<file path="src/rtl/hazard_ctrl.sv">
// rtl/hazard_ctrl.sv - pipeline hazard controller: load-use stall, redirect flush, data-memory wait freeze
//
// Parameters:
//   MEM_TIMEOUT  max consecutive MEM_WAIT cycles before the wait is abandoned (1..65535)
// Ports:
//   clk, reset                         clock, synchronous active-high reset
//   ID_opcode/ID_rs1/ID_rs2            instruction currently in ID
//   EX_opcode/EX_rd                    instruction currently in EX
//   EX_br_taken                        EX redirects the PC this cycle
//   ME_dmem_req/ME_dmem_ready          ME data access pending / completing this cycle
//   PC_stall..EX_ME_stall              hold the corresponding stage register
//   IF_ID_flush/ID_EX_bubble/ME_WB_bubble  load a NOP into the stage register
//   mem_timeout                        sticky flag, set when a memory wait is abandoned
// Optional build macro:
//   HAZARD_PERF_CNT_EN  adds lu_stall_cnt, mem_stall_cnt, flush_cnt (32-bit event counters)
module hazard_ctrl #(
  parameter int unsigned MEM_TIMEOUT = 255
) (
  input  logic        clk,
  input  logic        reset,
  input  logic [6:0]  ID_opcode,
  input  logic [4:0]  ID_rs1,
  input  logic [4:0]  ID_rs2,
  input  logic [6:0]  EX_opcode,
  input  logic [4:0]  EX_rd,
  input  logic        EX_br_taken,
  input  logic        ME_dmem_req,
  input  logic        ME_dmem_ready,
  output logic        PC_stall,
  output logic        IF_ID_stall,
  output logic        ID_EX_stall,
  output logic        EX_ME_stall,
  output logic        IF_ID_flush,
  output logic        ID_EX_bubble,
  output logic        ME_WB_bubble,
  output logic        mem_timeout
`ifdef HAZARD_PERF_CNT_EN
  ,
  output logic [31:0] lu_stall_cnt,
  output logic [31:0] mem_stall_cnt,
  output logic [31:0] flush_cnt
`endif
);

  localparam logic [1:0] S_RUN      = 2'd0;
  localparam logic [1:0] S_LU_HOLD  = 2'd1;
  localparam logic [1:0] S_MEM_WAIT = 2'd2;

  localparam logic [6:0] OP_LOAD   = 7'b0000011;
  localparam logic [6:0] OP_JAL    = 7'b1101111;
  localparam logic [6:0] OP_JALR   = 7'b1100111;
  localparam logic [6:0] OP_LUI    = 7'b0110111;
  localparam logic [6:0] OP_AUIPC  = 7'b0010111;
  localparam logic [6:0] OP_REG    = 7'b0110011;
  localparam logic [6:0] OP_STORE  = 7'b0100011;
  localparam logic [6:0] OP_BRANCH = 7'b1100011;

  localparam logic [15:0] LP_TIMEOUT = 16'(MEM_TIMEOUT);

  logic [1:0]  r_state;
  logic [15:0] r_to_cnt;
  logic        r_mem_timeout;

  logic [1:0]  w_next_state;
  logic [15:0] w_to_cnt_next;
  logic        w_set_timeout;
  logic        w_freeze;
  logic        w_redirect;
  logic        w_lu_fire;
  logic        w_mem_stall;
  logic        w_producer_nofwd;
  logic        w_uses_rs1;
  logic        w_uses_rs2;
  logic        w_lu_hazard;

  // Load and link results only exist after ME, so they cannot be forwarded to ID in time.
  assign w_producer_nofwd = ((EX_opcode == OP_LOAD) || (EX_opcode == OP_JAL) ||
                             (EX_opcode == OP_JALR)) && (EX_rd != 5'd0);
  assign w_uses_rs1  = !((ID_opcode == OP_LUI) || (ID_opcode == OP_AUIPC) || (ID_opcode == OP_JAL));
  assign w_uses_rs2  = (ID_opcode == OP_REG) || (ID_opcode == OP_STORE) || (ID_opcode == OP_BRANCH);
  assign w_lu_hazard = w_producer_nofwd &&
                       ((w_uses_rs1 && (ID_rs1 == EX_rd)) || (w_uses_rs2 && (ID_rs2 == EX_rd)));
  assign w_mem_stall = ME_dmem_req && !ME_dmem_ready;

  always_comb begin
    w_next_state  = S_RUN;
    w_to_cnt_next = 16'd0;
    w_set_timeout = 1'b0;
    w_freeze      = 1'b0;
    w_redirect    = 1'b0;
    w_lu_fire     = 1'b0;
    if (!reset) begin
      case (r_state)
        S_MEM_WAIT: begin
          if (ME_dmem_ready) begin
            w_next_state = S_RUN;
          end else if (r_to_cnt == LP_TIMEOUT) begin
            // Abandon the access: release the pipeline and flag the error.
            w_set_timeout = 1'b1;
          end else begin
            w_freeze      = 1'b1;
            w_next_state  = S_MEM_WAIT;
            w_to_cnt_next = (r_to_cnt == 16'hFFFF) ? r_to_cnt : r_to_cnt + 16'd1;
          end
        end
        default: begin
          // RUN and LU_HOLD share this path; LU_HOLD only masks the load-use check
          // because EX already carries the bubble inserted on the previous cycle.
          if (w_mem_stall) begin
            w_freeze      = 1'b1;
            w_next_state  = S_MEM_WAIT;
            w_to_cnt_next = 16'd1;
          end else if (EX_br_taken) begin
            w_redirect = 1'b1;
          end else if (w_lu_hazard && (r_state == S_RUN)) begin
            w_lu_fire    = 1'b1;
            w_next_state = S_LU_HOLD;
          end
        end
      endcase
    end
  end

  assign PC_stall     = w_freeze | w_lu_fire;
  assign IF_ID_stall  = w_freeze | w_lu_fire;
  assign ID_EX_stall  = w_freeze;
  assign EX_ME_stall  = w_freeze;
  assign ME_WB_bubble = w_freeze;
  assign IF_ID_flush  = w_redirect;
  assign ID_EX_bubble = w_redirect | w_lu_fire;
  assign mem_timeout  = r_mem_timeout & ~reset;

  always_ff @(posedge clk) begin
    if (reset) begin
      r_state       <= S_RUN;
      r_to_cnt      <= 16'd0;
      r_mem_timeout <= 1'b0;
    end else begin
      r_state  <= w_next_state;
      r_to_cnt <= w_to_cnt_next;
      if (w_set_timeout) begin
        r_mem_timeout <= 1'b1;
      end
    end
  end

`ifdef HAZARD_PERF_CNT_EN
  logic [31:0] r_lu_stall_cnt;
  logic [31:0] r_mem_stall_cnt;
  logic [31:0] r_flush_cnt;

  always_ff @(posedge clk) begin
    if (reset) begin
      r_lu_stall_cnt  <= 32'd0;
      r_mem_stall_cnt <= 32'd0;
      r_flush_cnt     <= 32'd0;
    end else begin
      if (w_lu_fire) r_lu_stall_cnt  <= r_lu_stall_cnt + 32'd1;
      if (w_freeze)  r_mem_stall_cnt <= r_mem_stall_cnt + 32'd1;
      if (w_redirect) r_flush_cnt    <= r_flush_cnt + 32'd1;
    end
  end

  assign lu_stall_cnt  = r_lu_stall_cnt;
  assign mem_stall_cnt = r_mem_stall_cnt;
  assign flush_cnt     = r_flush_cnt;
`endif

endmodule

</file>
<file path="config.mk">
export PLATFORM = asap7
export DESIGN_NAME = hazard_ctrl
export DESIGN_NICKNAME = d
export VERILOG_FILES = /design/src/rtl/hazard_ctrl.sv
export SDC_FILE = /design/constraint.sdc
export NUM_CORES = 1
export LEC_CHECK = 0
export ABC_AREA = 1
export BUFFER_PORTS_ARGS = -buffer_cell BUFx2_ASAP7_75t_R
export CORE_MARGIN = 1.5
export CORE_UTILIZATION = 35
export CORNER = TC
export CTS_CLUSTER_DIAMETER = 30
export DETAILED_ROUTE_END_ITERATION = 10
export PLACE_DENSITY_LB_ADDON = 0.2
export SYNTH_ARGS = -nofsm -noshare
export SYNTH_HDL_FRONTEND = slang
export SYNTH_SLANG_ARGS = --single-unit
</file>
<file path="constraint.sdc">
# times in ps, capacitances in fF
create_clock -name clk -period 450 [get_ports clk]
set_clock_uncertainty 5 [all_clocks]
set_input_delay 90 -clock clk [delete_from_list [all_inputs] [get_ports clk]]
set_output_delay 90 -clock clk [all_outputs]
set_load 0.5 [all_outputs]
</file>
==> results of run 1 <==
[cell type report]
type,instances,area [um2]
Inverter,29,1.30
Timing Repair Buffer,43,3.16
Fill cell,333,35.6
Clock buffer,4,0.423
Tap cell,58,1.69
Multi-Input combinational cell,135,14.9
Sequential cell,19,5.54
[cell usage after synthesis (all sizes together)]
master | count | share of area
XOR2 | 9 | 0.064
INV | 29 | 0.058
AOI211 | 1 | 0.0078
NOR2 | 30 | 0.13
NOR3 | 1 | 0.0071
OA211 | 1 | 0.0052
XNOR2 | 5 | 0.036
AND4 | 3 | 0.014
AO21 | 6 | 0.023
OA21 | 3 | 0.014
OAI21 | 11 | 0.057
AND3 | 7 | 0.027
OR3 | 3 | 0.012
BUF | 8 | 0.038
OR4 | 1 | 0.0045
NAND3 | 4 | 0.034
NAND2 | 21 | 0.084
AND2 | 6 | 0.023
DFFHQN | 19 | 0.25
AOI22 | 1 | 0.0065
AOI21 | 22 | 0.11
[per-stage QoR]
step | util | setup slack [ps] | cell area (um2) | hold WS (ps) | total power [mW]
global route | 0.431 | 38.9 | 27.0 | 50.8 | 0.107
finish | 0.431 | 52.5 | 27.0 | 47.5 | 0.104
CTS | 0.431 | 50.8 | 27.0 | 48.0 | 0.104
global placement | 0.424 | 108 | 26.6 | 48.4 | 0.0733
detailed placement | 0.424 | 104 | 26.6 | 49.3 | 0.0733
floorplan | - | 125 | 22.5 | 47.0 | 0.0655
[flip-flops by register name, indices dropped and copies added, names as in the netlist]
name / flops
r_to_cnt: 16
r_state: 2
r_mem_timeout: 1
[layer usage]
layer / vias up / part of all wire
M3: 81 / 0.39
M1: 683 / -
M2: 801 / 0.42
M4: 16 / 0.13
M5: 0 / 0.060
M7: - / 0
M6: 0 / 0
[power by group through the flow]
stage | sequential, mW | combinational (mW) | clock [mW]
global placement | 0.0525 | 0.0208 | 0
global route | 0.0502 | 0.0219 | 0.0352
finish | 0.0502 | 0.0206 | 0.0328
CTS | 0.0502 | 0.0208 | 0.0332
floorplan | 0.0525 | 0.0130 | 0
detailed placement | 0.0525 | 0.0208 | 0
[cells by family (layout without fill, tap and decap cells)]
| kind of cell | after synthesis | after routing | synth area share |
|---|---|---|---|
| AND/OR/NAND/NOR | 76 | 76 | 0.332 |
| AO/OA/AOI/OAI | 45 | 45 | 0.227 |
| buffers and inverters | 37 | 76 | 0.0951 |
| flip-flops | 19 | 19 | 0.246 |
| XOR/XNOR | 14 | 14 | 0.0996 |
[worst max-delay path, cell delays in order, from the launching register on]
cell      delay (ps)
DFFHQNx1          72
NOR2x2            26
NAND2x2           30
INVx1             16
NAND2x1           19
OAI21x1           17
AO21x1            35
INVx1             18
BUFx2             21
[how the worst min path moves through the flow]
stage | startpoint | depth (start not counted) | end
after floorplan | r_mem_timeout | 1 | r_mem_timeout
after CTS | r_mem_timeout | 1 | r_mem_timeout
final | r_mem_timeout | 1 | r_mem_timeout
after global routing | r_mem_timeout | 1 | r_mem_timeout
after detailed placement | r_mem_timeout | 1 | r_mem_timeout
after global placement | r_mem_timeout | 1 | r_mem_timeout
==> run metrics, run 1 <==
max_slew headroom=0.683; Sw Share=0.258; post-detail-place hpwl=roughly 340 um; Syn Nets=about 230; R2R depth=6; yosys warns=1; TritonCTS clock tree=done; most common cell after layout, fill and taps aside=BUFx2; CTS Buf Count=3; grt peak-use layer=M2; Post-CTS Resized=0; cell internal pwr=0.0768 mW; clk buf depth=2; Vias/cell=5.49; largest net degree at the start of global routing=21; max cap viols=0; Final setup viols=0; Worst-path clk slew=36 ps; CP Launch Type=register; 1st-iter DRT viols=26; arrival time worst endpoint=slightly above 300 ps; vias in the first global route=1548; first-pass GRT wire length=682 um; share of layout cells above drive strength 1=0.343; # DRC=0; Core ar.=62.6 um2; via count=1581; Finished Layout Cells=~290; CP Max Fanout=5; # Post-CTS Setup Buffers=0; CTS Root Cell=BUFx2; CP Capture Type=output pin; First-pass DRT Iterations=2; TNS Setup=0 ps; Layout Nets=265; routed wire length=398 um; All-Layer GR Usage=0.0422; CTS H-tree depth=1; Pwr Density=between 3000 and 4000 mW/mm2; Max Transition Viols Final=0; top achievable clock speed=2520 MHz; Avg Cell Area, Syn=0.118 um2; P_sw=about 0.027 mW; M3 WL post-DR=between 150 and 200 um; Post-Syn Area=22.5 um2; Initial Util=0.360; PortBufs=41; clk sinks=19; GR Util M4=0.0291; placed cell count=roughly 280; M3 usage=0.0700; fin crit period=398 ps; CP Launch Point=r_to_cnt[0]; Die W=11.0 um; cts hold-fix bufs=0; Final GP Congestion=0.510; register bit count reported by yosys=19; M2 Resource Use GR=0.0921; DRT M2 WL=about 170 um; P&R area growth vs syn=19.7%; Die Area=122 um2; Setup CP Type=register to output pin; gr ovfl total=0; Leakage Power=roughly 21 nW; reg2reg start=r_to_cnt[0]; worst IR drop on VDD=approximately 1.0 mV; worst flop-to-flop path endpoint=r_to_cnt[5]; Worst EP required=355 ps; Antenna Violating Nets Remaining=0; Period Utilization, post-route=0.883; final hold vios=0; Clk pwr share=0.316; row count=29; Gate Count Post-Synth=191; Critical path destination=EX_ME_stall; Combinational Power Share=0.199; worst slew pin tran=a little over 100 ps; Hold WC Path Type=register to register; RSZ-0062 raised after global routing=false; Worst-Skew Late Latency=47 ps; post-synthesis sequential area ratio=0.246; Antenna Cells=0; drt wl/cell=1.38 um; post-synthesis cell type count=27; M4 routed wirelength=53 um; Reg power frac=0.485; Ports=42; status=complete, no violations; most frequent cells in the layout=BUFx2 (44), INVx1 (27), NOR2x1 (26), AOI21x1 (22), NAND2x1 (20); Die H=roughly 11 um; flop2flop setup slack=128 ps
Note: power is estimated with default switching activity, not from simulation.
==> inputs of run 2 (changes only) <==
--- a/config.mk
+++ b/config.mk
@@ -8,7 +8,7 @@
 export ABC_AREA = 1
 export BUFFER_PORTS_ARGS = -buffer_cell BUFx2_ASAP7_75t_R
 export CORE_MARGIN = 1.5
-export CORE_UTILIZATION = 35
+export CORE_UTILIZATION = 59
 export CORNER = TC
 export CTS_CLUSTER_DIAMETER = 30
 export DETAILED_ROUTE_END_ITERATION = 10
==> run 2 against run 1 <==
Register-to-register slack gained 7 ps. Largest cell class unchanged. Cell count shrank 4.9%. Non-clock buffer count is the same. Via count grew 2.1%. Cell area shrank 2.0%. Hold slack gained 0.057 ps. Combinational power is essentially flat. First-iteration DRC count shrank 77%. Wire length grew 1.3%. Sequential share of layout area grew 0.42 points. Clock-buffer cell count is the same. Flip-flop and latch count is the same.
==> run metrics, run 2 (synthesized netlist as in run 1, its figures left out) <==
R2R depth=7 (was 6); flop2flop setup slack=135 ps (was 128 ps); most common cell after layout, fill and taps aside=BUFx2 (unchanged); DRT M2 WL=136 um (was 167 um); Period Utilization, post-route=0.882 (was 0.883); post-detail-place hpwl=355 um (was 339 um); First-pass DRT Iterations=2 (unchanged); Final setup viols=0 (unchanged); M3 WL post-DR=189 um (was 154 um); Antenna Violating Nets Remaining=0 (unchanged); row count=22 (was 29); worst hold stages=1 (unchanged); Hold WC Path Type=register to register (unchanged); fill cell count=199 (was 333); top achievable clock speed=2520 MHz (about the same); reg2reg start=r_to_cnt[0] (unchanged); Layout Nets=265 (unchanged); Pwr Density=3590 mW/mm2 (was 3840 mW/mm2); Final GP Congestion=0.530 (was 0.510); Die W=9.18 um (was 11.0 um); Core ar.=36.6 um2 (was 62.6 um2); clk buf depth=2 (unchanged); TritonCTS clock tree=done (unchanged); arrival time worst endpoint=302 ps (was 303 ps); final hold vios=0 (unchanged); max incr delay on CP=72 ps (about the same); drt wl/cell=1.47 um (was 1.38 um); Multi-input gate area=14.9 um2 (unchanged); cts hold-fix bufs=0 (unchanged); gr ovfl total=0 (unchanged); All-Layer GR Usage=0.0622 (was 0.0422); max_slew headroom=0.709 (was 0.683); Buf/Inv on CP=3 (unchanged); 1st-iter DRT viols=6 (was 26); Initial Util=0.616 (was 0.360); Crit path top cell by count=INVx1 (unchanged); TNS Setup=0 ps (unchanged); Die Area=84.3 um2 (was 122 um2); vias in the first global route=1731 (was 1548); Leakage Power=21.2 nW (was 21.4 nW); RSZ-0062 raised after global routing=false (unchanged); # DRC=0 (unchanged); CP cell instances=NOR2x2 > NAND2x2 > INVx1 > NAND2x1 > OAI21x1 > AO21x1 > INVx1 > BUFx2 (unchanged); Die H=9.18 um (was 11.0 um); Worst-Skew Late Latency=45 ps (was 47 ps); register area=5.54 um2 (unchanged); CP Launch Type=register (unchanged); worst flop-to-flop path endpoint=r_to_cnt[9] (was r_to_cnt[5]); Worst EP required=355 ps (about the same); worst slew pin tran=93.0 ps (was 101 ps); Setup CP Type=register to output pin (unchanged); Max Transition Viols Final=0 (unchanged); clk sinks=19 (unchanged); CTS Buf Count=3 (unchanged); share of layout cells above drive strength 1=0.343 (unchanged); Critical path destination=EX_ME_stall (unchanged); M4 routed wirelength=57 um (was 53 um); first-pass GRT wire length=706 um (was 682 um); largest net degree at the start of global routing=21 (unchanged); Biggest register=r_to_cnt (unchanged); CP delay by family, top=simple AND/OR/NAND/NOR gates (unchanged); CP Max Fanout=5 (unchanged); worst IR drop on VDD=1.26 mV (was 1.04 mV); Antenna Cells=0 (unchanged); # Post-CTS Setup Buffers=0 (unchanged); CTS H-tree depth=1 (unchanged); routed wire length=403 um (was 398 um); via count=1614 (was 1581); Vias/cell=5.89 (was 5.49); P&R area growth vs syn=17.3% (was 19.7%); Largest register FFs=16 (unchanged); PortBufs=41 (unchanged); most frequent cells in the layout=BUFx2 (45), INVx1 (27), NOR2x1 (26), AOI21x1 (22), NAND2x1 (20) (was BUFx2 (44), INVx1 (27), NOR2x1 (26), AOI21x1 (22), NAND2x1 (20)); fin crit period=397 ps (was 398 ps); Ports=42 (unchanged); biggest regs=r_to_cnt x16, r_state x2, r_mem_timeout x1 (unchanged); CP max-delay cell=DFFHQNx1 (unchanged); max cap viols=0 (unchanged); CP Launch Point=r_to_cnt[0] (unchanged); CTS Root Cell=BUFx2 (unchanged); status=complete, no violations (unchanged); Worst-path clk slew=32 ps (was 36 ps); Pwr Total=0.0948 mW (was 0.104 mW); CP Capture Type=output pin (unchanged); Post-CTS Resized=0 (unchanged); Crit. path cell count=8 (unchanged)
==> run 2: cell count changes in the layout (fill, tap and decap cells not counted) <==
| cell | previous run | this run |
|---|---|---|
| BUFx10 | 1 | 0 |
| BUFx2 | 44 | 45 |
==> run 2: worst reg2reg max path, stage delays in order (launching register included) <==
cell and delay [ps]:
DFFHQNx1 72, NOR2x2 27, NAND2x2 30, NOR2x2 40, AOI21x1 18, BUFx3 41
NAND3x2 45, AOI21x1 22
==> run 2: power by group <==
part | switching [mW] | internal, mW | total (mW)
registers | 0.000340 | 0.0499 | 0.0503
logic | 0.00998 | 0.0108 | 0.0208
clock network | 0.0147 | 0.00909 | 0.0238
total | 0.0250 | 0.0698 | 0.0948
==> run 2: worst min path at each step <==
stage,startpoint,end,slack [ps]
floorplan,r_mem_timeout,r_mem_timeout,47
global placement,r_mem_timeout,r_mem_timeout,48
detailed placement,r_mem_timeout,r_mem_timeout,49
CTS,r_mem_timeout,r_mem_timeout,48
global route,r_mem_timeout,r_mem_timeout,50
finish,r_mem_timeout,r_mem_timeout,48
==> run 2: per-stage QoR <==
step | setup slack (ps) | cell area [um2] | std cells | utilization | hold slack (ps)
after floorplan | 125 | 22.5 | 191 | - | 47.0
after global placement | 109 | 26.1 | 270 | 0.715 | 48.2
after detailed placement | 108 | 26.1 | 270 | 0.715 | 49.1
after CTS | 51.5 | 26.4 | 274 | 0.723 | 48.0
after global routing | 35.9 | 26.4 | 274 | 0.723 | 49.7
final | 53.1 | 26.4 | 274 | 0.723 | 47.6
==> run 2: layout make-up <==
cell class	count	area share
multi-input combinational	135	0.562
inverter	29	0.0491
clock buffer	4	0.0110
timing repair buffer	43	0.120
tap	44	0.0485
sequential	19	0.210
==> run 2: layer usage <==
| metal | global-route usage | share of wire | vias up |
|---|---|---|---|
| M7 | 0 | 0 | - |
| M6 | 0 | 0 | 0 |
| M5 | 0.0212 | 0.047 | 0 |
| M4 | 0.0457 | 0.14 | 24 |
| M3 | 0.123 | 0.47 | 78 |
| M2 | 0.114 | 0.34 | 829 |
| M1 | - | - | 683 |
==> inputs of run 3 (changes only) <==
==> constraint.sdc (replaced) <==
# times in ps, capacitances in fF
create_clock -name clk -period 450 [get_ports clk]
set_clock_uncertainty 5 [all_clocks]
set_input_delay 45 -clock clk [delete_from_list [all_inputs] [get_ports clk]]
set_output_delay 45 -clock clk [all_outputs]
set_load 0.5 [all_outputs]
==> run 3 against run 2 <==
Wire length shrank 2.7%. First-iteration DRC count increased to 3.7 times the previous value. Sequential share of layout area rose by 0.070 points. Combinational power is 2% lower. Cell count fell by 0.36%. Critical path depth stayed put. Worst setup slack improved by 45 ps. Die area did not move. Global-route usage down 0.16 points. Flip-flop and latch count unchanged. Highest routed layer unchanged.
==> run metrics, run 3 (synthesized netlist as in run 1, its figures left out) <==
Worst-Skew Late Latency=46 ps (was 45 ps); # DRC=0 (unchanged); CP Launch Type=register (unchanged); worst slew pin tran=118 ps (was 93.0 ps); Leakage Power=21.1 nW (was 21.2 nW); CP Capture Type=output pin (unchanged); clk buf depth=2 (unchanged); Die W=9.18 um (unchanged); top achievable clock speed=2850 MHz (was 2520 MHz); arrival time worst endpoint=301 ps (was 302 ps); 1st-iter DRT viols=22 (was 6); gr ovfl total=0 (unchanged); Setup CP Type=register to output pin (unchanged); Pwr Total=0.0956 mW (was 0.0948 mW); Pwr Density=3630 mW/mm2 (was 3590 mW/mm2); drt wl/cell=1.44 um (was 1.47 um); Vias/cell=5.78 (was 5.89); final hold vios=0 (unchanged); max_slew headroom=0.632 (was 0.709); share of layout cells above drive strength 1=0.341 (was 0.343); routed wire length=392 um (was 403 um); post-detail-place hpwl=348 um (was 355 um); Initial Util=0.616 (unchanged); row count=22 (unchanged); Final setup viols=0 (unchanged); worst IR drop on VDD=1.57 mV (was 1.26 mV); CTS Root Cell=BUFx2 (unchanged); DRT M2 WL=142 um (was 136 um); PortBufs=41 (unchanged); Antenna Cells=0 (unchanged); Finished Layout Cells=273 (was 274); cts hold-fix bufs=0 (unchanged); most frequent cells in the layout=BUFx2 (45), INVx1 (27), NOR2x1 (26), AOI21x1 (22), NAND2x1 (20) (unchanged); Antenna Violating Nets Remaining=0 (unchanged); clk sinks=19 (unchanged); Max Transition Viols Final=0 (unchanged); Layout Nets=264 (was 265); Largest register FFs=16 (unchanged); Die Area=84.3 um2 (unchanged); M4 routed wirelength=58 um (was 57 um); vias in the first global route=1609 (was 1731); placed cell count=269 (was 270); fin util=0.720 (was 0.723); via count=1579 (was 1614); M3 WL post-DR=170 um (was 189 um); Biggest register=r_to_cnt (unchanged); # Post-CTS Setup Buffers=0 (unchanged); Hold WC Path Type=input port to register (was register to register); Worst EP required=400 ps (was 355 ps); max cap viols=0 (unchanged); Period Utilization, post-route=0.781 (was 0.882); CP Max Fanout=5 (unchanged); Final WS setup=98.5 ps (was 53.1 ps); largest net degree at the start of global routing=22 (was 21); Final GP Congestion=0.520 (was 0.530); biggest regs=r_to_cnt x16, r_state x2, r_mem_timeout x1 (unchanged); fin crit period=351 ps (was 397 ps); Worst-path clk slew=34 ps (was 32 ps); First-pass DRT Iterations=2 (unchanged); most common cell after layout, fill and taps aside=BUFx2 (unchanged); Core ar.=36.6 um2 (unchanged); Ports=42 (unchanged); status=complete, no violations (unchanged); post-place setup slack=142 ps (was 108 ps); Die H=9.18 um (unchanged); All-Layer GR Usage=0.0606 (was 0.0622); TNS Setup=0 ps (unchanged); P&R area growth vs syn=16.9% (was 17.3%); TritonCTS clock tree=done (unchanged); first-pass GRT wire length=685 um (was 706 um); Post-CTS Resized=0 (unchanged); RSZ-0062 raised after global routing=false (unchanged); CTS H-tree depth=1 (unchanged); CTS Buf Count=3 (unchanged)
## run 3: final timing paths
kind,from,to,slack (ps),cells after the start
hold reg to reg,r_mem_timeout,r_mem_timeout,48,1
hold / removal,ME_dmem_ready,r_to_cnt[0],35,4
setup / recovery,r_to_cnt[0],EX_ME_stall,99,8
setup reg to reg,r_to_cnt[0],r_to_cnt[12],135,7
## run 3: area by class of cell
class / count / area [um2]
inverter: 29 / 1.30
multi-input combinational: 135 / 14.9
clock buffer: 4 / 0.292
tap: 44 / 1.28
timing repair buffer: 42 / 3.08
sequential: 19 / 5.54
fill: 197 / 10.2
## run 3: routing by layer
metal,part of all wire,global-route usage,up-vias
M7,0,0,-
M6,0,0,0
M5,0.051,0.0266,0
M4,0.15,0.0438,22
M3,0.43,0.108,74
M2,0.36,0.120,802
M1,-,-,681
## run 3: metrics by stage
stage          cell area [um2]  hold WS (ps)
2_1_floorplan             22.5          47.0
3_5_place_dp              26.1          48.8
5_1_grt                   26.3          33.0
6_report                  26.3          34.5
4_1_cts                   26.3          33.9
3_3_place_gp              26.1          48.2
## run 3: where the power goes
part,switching [mW],internal [mW]
Sequential,0.000329,0.0499
Clock,0.0159,0.00909
Combinational,0.00981,0.0106
Total,0.0260,0.0696
## run 3: worst max-delay path, stage by stage, from the launching register on
cell and delay (ps):
DFFHQNx1 72, NOR2x2 26, NAND2x2 29, INVx1 15, NAND2x1 19, OAI21x1 18
AO21x1 35, INVx1 18, BUFx2 21
